[src/rtl/dcache_refill_unit.sv]
// Data-cache miss-repair engine: fetches a 1024-bit line as 32-bit beats and installs it as a full-mask fill.
// Optional critical-word-first burst ordering is enabled by defining DCACHE_REFILL_CWF_EN.
module dcache_refill_unit #(
    parameter int ADDR_W = 32,
    parameter int LINE_W = 1024,
    parameter int BEAT_W = 32,
    parameter int OFF_W  = 7
) (
    input  logic                  clk,
    input  logic                  rst,
    input  logic                  read_repair_request,
    input  logic                  write_repair_request,
    input  logic [ADDR_W-1:0]     missed_addr,
    output logic                  repair_resolved,
    output logic                  fill_valid,
    output logic [ADDR_W-1:0]     fill_addr,
    output logic [LINE_W-1:0]     fill_data,
    output logic [LINE_W/8-1:0]   fill_wmask,
    output logic                  mem_req_valid,
    input  logic                  mem_req_ready,
    output logic [ADDR_W-1:0]     mem_req_addr,
    input  logic                  mem_rsp_valid,
    input  logic [BEAT_W-1:0]     mem_rsp_data,
    output logic                  busy
);

    localparam int BEATS = LINE_W / BEAT_W;
    localparam int CNT_W = OFF_W - 2;

    localparam logic [2:0] S_IDLE    = 3'd0;
    localparam logic [2:0] S_REQ     = 3'd1;
    localparam logic [2:0] S_RECV    = 3'd2;
    localparam logic [2:0] S_FILL    = 3'd3;
    localparam logic [2:0] S_RESOLVE = 3'd4;
    localparam logic [2:0] S_GAP     = 3'd5;

    logic [2:0]              state;
    logic [ADDR_W-OFF_W-1:0] base_tag;
    logic [CNT_W-1:0]        cnt;
    logic [CNT_W-1:0]        slot;
    logic [LINE_W-1:0]       line_buf;
    logic [ADDR_W-1:0]       fill_addr_q;
    logic [ADDR_W-1:0]       req_addr;
    logic                    miss_seen;

`ifdef DCACHE_REFILL_CWF_EN
    logic [CNT_W-1:0] w0;
    logic [1:0]       unused_addr_bits;

    // Memory returns the missed word first; the 5-bit add wraps the slot modulo BEATS.
    assign slot             = cnt + w0;
    assign req_addr         = {base_tag, w0, 2'b00};
    assign unused_addr_bits = missed_addr[1:0];
`else
    logic [OFF_W-1:0] unused_addr_bits;

    assign slot             = cnt;
    assign req_addr         = {base_tag, {OFF_W{1'b0}}};
    assign unused_addr_bits = missed_addr[OFF_W-1:0];
`endif

    assign miss_seen       = read_repair_request | write_repair_request;
    assign busy            = (state != S_IDLE);
    assign mem_req_valid   = (state == S_REQ);
    assign mem_req_addr    = mem_req_valid ? req_addr : '0;
    assign fill_valid      = (state == S_FILL);
    assign fill_wmask      = {(LINE_W/8){fill_valid}};
    assign repair_resolved = (state == S_RESOLVE);
    assign fill_data       = line_buf;
    assign fill_addr       = fill_addr_q;

    always_ff @(posedge clk) begin
        if (rst) begin
            // NOTE: the line buffer is a wide register, not a RAM, so it is cleared in reset to
            // guarantee an aborted burst can never leak partial beats into a later fill.
            state       <= S_IDLE;
            base_tag    <= '0;
            cnt         <= '0;
            line_buf    <= '0;
            fill_addr_q <= '0;
`ifdef DCACHE_REFILL_CWF_EN
            w0          <= '0;
`endif
        end else begin
            case (state)
                S_IDLE: begin
                    if (miss_seen) begin
                        base_tag    <= missed_addr[ADDR_W-1:OFF_W];
`ifdef DCACHE_REFILL_CWF_EN
                        w0          <= missed_addr[OFF_W-1:2];
`endif
                        line_buf    <= '0;
                        fill_addr_q <= '0;
                        state       <= S_REQ;
                    end
                end
                S_REQ: begin
                    if (mem_req_ready) begin
                        cnt   <= '0;
                        state <= S_RECV;
                    end
                end
                S_RECV: begin
                    if (mem_rsp_valid) begin
                        line_buf[slot*BEAT_W +: BEAT_W] <= mem_rsp_data;
                        if (cnt == CNT_W'(BEATS-1)) begin
                            fill_addr_q <= {base_tag, {OFF_W{1'b0}}};
                            state       <= S_FILL;
                        end else begin
                            cnt <= cnt + 1'b1;
                        end
                    end
                end
                S_FILL:    state <= S_RESOLVE;
                S_RESOLVE: state <= S_GAP;
                // Requests are ignored here so the controller can drop its level.
                S_GAP:     state <= S_IDLE;
                default:   state <= S_IDLE;
            endcase
        end
    end

endmodule

[config.mk]
export PLATFORM = ihp-sg13g2
export DESIGN_NAME = dcache_refill_unit
export DESIGN_NICKNAME = d
export VERILOG_FILES = /design/src/rtl/dcache_refill_unit.sv
export SDC_FILE = /design/constraint.sdc
export NUM_CORES = 2
export LEC_CHECK = 0
export ABC_AREA = 1
export BUFFER_PORTS_ARGS = -buffer_cell sg13g2_buf_2
export CAP_MARGIN = 20
export CORE_ASPECT_RATIO = 1.75
export CORE_UTILIZATION = 50
export CTS_CLUSTER_SIZE = 4
export DETAILED_ROUTE_END_ITERATION = 10
export GPL_ROUTABILITY_DRIVEN = 0
export HOLD_SLACK_MARGIN = 0.05
export MAX_ROUTING_LAYER = Metal4
export PLACE_DENSITY = 0.75
export SLEW_MARGIN = 15
export SYNTH_ARGS = -nofsm -noshare
export SYNTH_HDL_FRONTEND = slang
export SYNTH_SLANG_ARGS = --single-unit
[constraint.sdc]
create_clock -name clk -period 2.7 [get_ports clk]
set_input_delay 0.135 -clock clk [delete_from_list [all_inputs] [get_ports clk]]
set_output_delay 0.135 -clock clk [all_outputs]
set_load 0.01 [all_outputs]
==> results.py <==
metrics = {
    "timing": {
        "hold_ws_ps": 101,
        "finalSetupTns_ps": 0,
        "rsz0062_at_grt": "false",
        "setup_viol": 0,
        "finalCriticalPeriod_ps": 2400,
        "hold_violations": 0,
        "fmax_mhz": 416,
        "drv_fanout": 1,
        "skew_ps": 25.8,
        "fin_crit_sh_pct": 89.1,
        "slew_headroom_pct": 77.0,
        "tightest_slew_ps": 577,
        "drv_slew": 0,
    },
    "die": {
        "rows": 158,
        "io_pins": 1290,
        "die_w_um": 377,
        "start_util_pct": 50.3,
        "nWellTaps": 0,
        "dieHeight_um": 634,
        "die-area_um2": 239000,
        "core_um2": 204000,
    },
    "global_route": {
        "grt_pass1_wl_um": 468000,
        "grt_remaining_overflow": 0,
        "grt_max_degree": 17,
        "antenna_found_initial": 6,
        "track_usage_pct": 24.3,
        "grt_pass1_vias": 52500,
    },
    "hold_path": {
        "hp-class": "input pin to flip-flop",
        "hp-start": "mem_rsp_data[12]",
    },
    "worst_setup_path": {
        "r2r-start": "cnt[3]$_SDFFE_PP0P_",
        "critPathTopFamily": "buffers and inverters",
        "worstPathCellList": "inv_2, buf_1, nand3_1, nand2_2, nand2_2, nand2_2, buf_1, nand2_1, buf_1, buf_1, nand2_1, a21oi_1",
        "cpPeakStageDelay_ps": 450,
        "cp.arrival_ps": 2710,
        "r2r_setup_slack_ps": 300,
        "startpoint_type": "flip-flop",
        "cp.buffers_inverters": 5,
        "worstPathRequired_ps": 3010,
        "startpoint": "cnt[3]$_SDFFE_PP0P_",
        "end_kind": "flip-flop",
        "cp_max_fo": 8,
        "worstSetupPathType": "flip-flop to flip-flop",
        "crit_slowest_cell": "nand2_1",
        "cpMostUsedCell": "buf_1",
    },
    "detailed_routing": {
        "vias": 56800,
        "drc": 0,
        "wl_metal4_um": 34500,
        "drt_wl_total_um": 339000,
        "drt-metal2-wl_um": 167000,
        "drtIter0Drc": 5790,
        "wl_per_cell_um": 35.9,
        "final_antenna_net_count": 0,
        "first_pass_iters": 6,
        "wl_metal3_um": 138000,
        "viasPerCell": 6.01,
    },
    "cells_and_area": {
        "antenna-diode-count": 0,
        "syn_to_final_growth_pct": 33.7,
        "drive_gt1_share_pct": 22.8,
        "nNetsFinal": 9473,
        "final_util_pct": 67.2,
        "fin_cells": 9447,
    },
    "outcome": {
        "status": "finished with violations",
        "violations": "fanout limit",
    },
    "clock_tree": {
        "cts_tree": "built",
        "htree_levels": 6,
        "clock_latency_ps": 450,
        "post_cts_resized": 0,
        "clockBufferDepth": 4,
        "clkSinkCount": 1082,
        "path_clk_slew_ps": 20,
        "cts_buffers": 352,
        "root_buffer": "buf_16",
    },
    "power_and_ir_drop": {
        "vdd_drop_max_v": 0.0312,
        "powerDensity_nw_per_um2": 528,
        "cellLeakagePower_uw": 5.24,
    },
    "placed_design": {
        "numPlacedInstances": 9014,
        "place_hpwl_um": 266000,
        "io_buffers": 1268,
    },
    "synthesis": {
        "synth_area_um2": 103000,
        "synth_top_area_share_pct": 51.7,
        "avgSynthCellArea_um2": 15.6,
        "synth_most_common_cell": "nand2_1",
        "yosys-top-cells-count": "nand2_1 (1493), dfrbpq_1 (1082), nor2_1 (876)",
        "synthDistinctLibCells": 28,
        "synthTopCellsByArea": "dfrbpq_1 (52%), nand2_1 (11%), a21oi_1 (6.4%)",
        "seq_area_frac_synth_pct": 51.7,
        "yosys_warnings": 1,
        "synthFlopType": "dfrbpq_1",
        "ys_ff_latch": 1082,
        "synthCells": 6596,
        "yosysTopAreaCell": "dfrbpq_1",
    },
    "flow_run": {
        "max_cap_violations": 0,
    },
}
## per-stage QoR
stage | power, uW | worst slack, ps | area [um2]
floorplan | 38600 | 99.2 | 111000
global placement | 42700 | 175 | 119000
detailed placement | 43100 | 115 | 119000
CTS | 71900 | 110 | 137000
global route | 74600 | 37.2 | 137000
finish | 72400 | 295 | 137000
## cell type report
class	count	area, um2
clock inverter	1	7.26
tie	1096	7950
inverter	93	561
multi-input combinational	4634	39100
clock buffer	397	18000
timing repair buffer	2144	18500
sequential	1082	53000
fill	9685	66900
## state kept, by name, indices dropped and copies added, names as in the netlist
register	flops
base_tag	25
cnt	5
state	3
fill_addr	25
fill_data	1024
## worst min-delay path, delay by kind of cell
kind / cells / cell delay [ps]
compound gates: 1 / 60
buf+inv: 1 / 190
simple gates: 1 / 80
## layer usage
layer	share of wire (%)	vias up	GRT usage, %
Metal5	0	-	-
Metal4	10	0	2.52
Metal3	41	3347	25.2
Metal2	49	27100	45.0
Metal1	-	26300	-
## placed cells by master, fill, tap and decap left out, drive strengths merged
master,netlist,routed
buf,785,2508
nand2,1684,1684
dfrbpq,1082,1082
tiehi,1,1082
nor2,903,903
a21oi,893,893
nor2b,424,424
nand2b,196,196
nand3,193,193
o21ai,192,192
nor3,142,142
inv,93,94
dlygate4sd3,0,33
tielo,1,14
nand4,4,4
xnor2,1,1
and2,1,1
a22oi,1,1
## power by group
group	switching (uW)	internal, uW
logic	11600	5670
clock network	7460	21300
registers	1100	25300
## what timing repair did
item | CTS | global route
hold endpoints to repair | 40 | 0
pin swaps | 0 | 1
hold buffers | 33 | 0
setup buffers | 0 | 3
endpoints found under the setup margin | 8 | 10
## final timing paths
check | cells after the start | end
max | 12 | fill_data[866]$_SDFFE_PP0P_
min | 3 | fill_data[524]$_SDFFE_PP0P_
max reg2reg | 12 | fill_data[866]$_SDFFE_PP0P_
min reg2reg | 2 | fill_data[539]$_SDFFE_PP0P_
## logic make-up (layout without fill, tap and decap cells)
family / after synthesis / after routing / synth area share, %
xor+xnor: 1 / 1 / 0.0141
simple gates: 3547 / 3547 / 27.6
flops: 1082 / 1082 / 51.7
buf+inv: 878 / 2635 / 10.2
other cells: 2 / 1096 / 0.0141
compound gates: 1086 / 1086 / 10.5
Note: power is estimated with default switching activity, not from simulation.
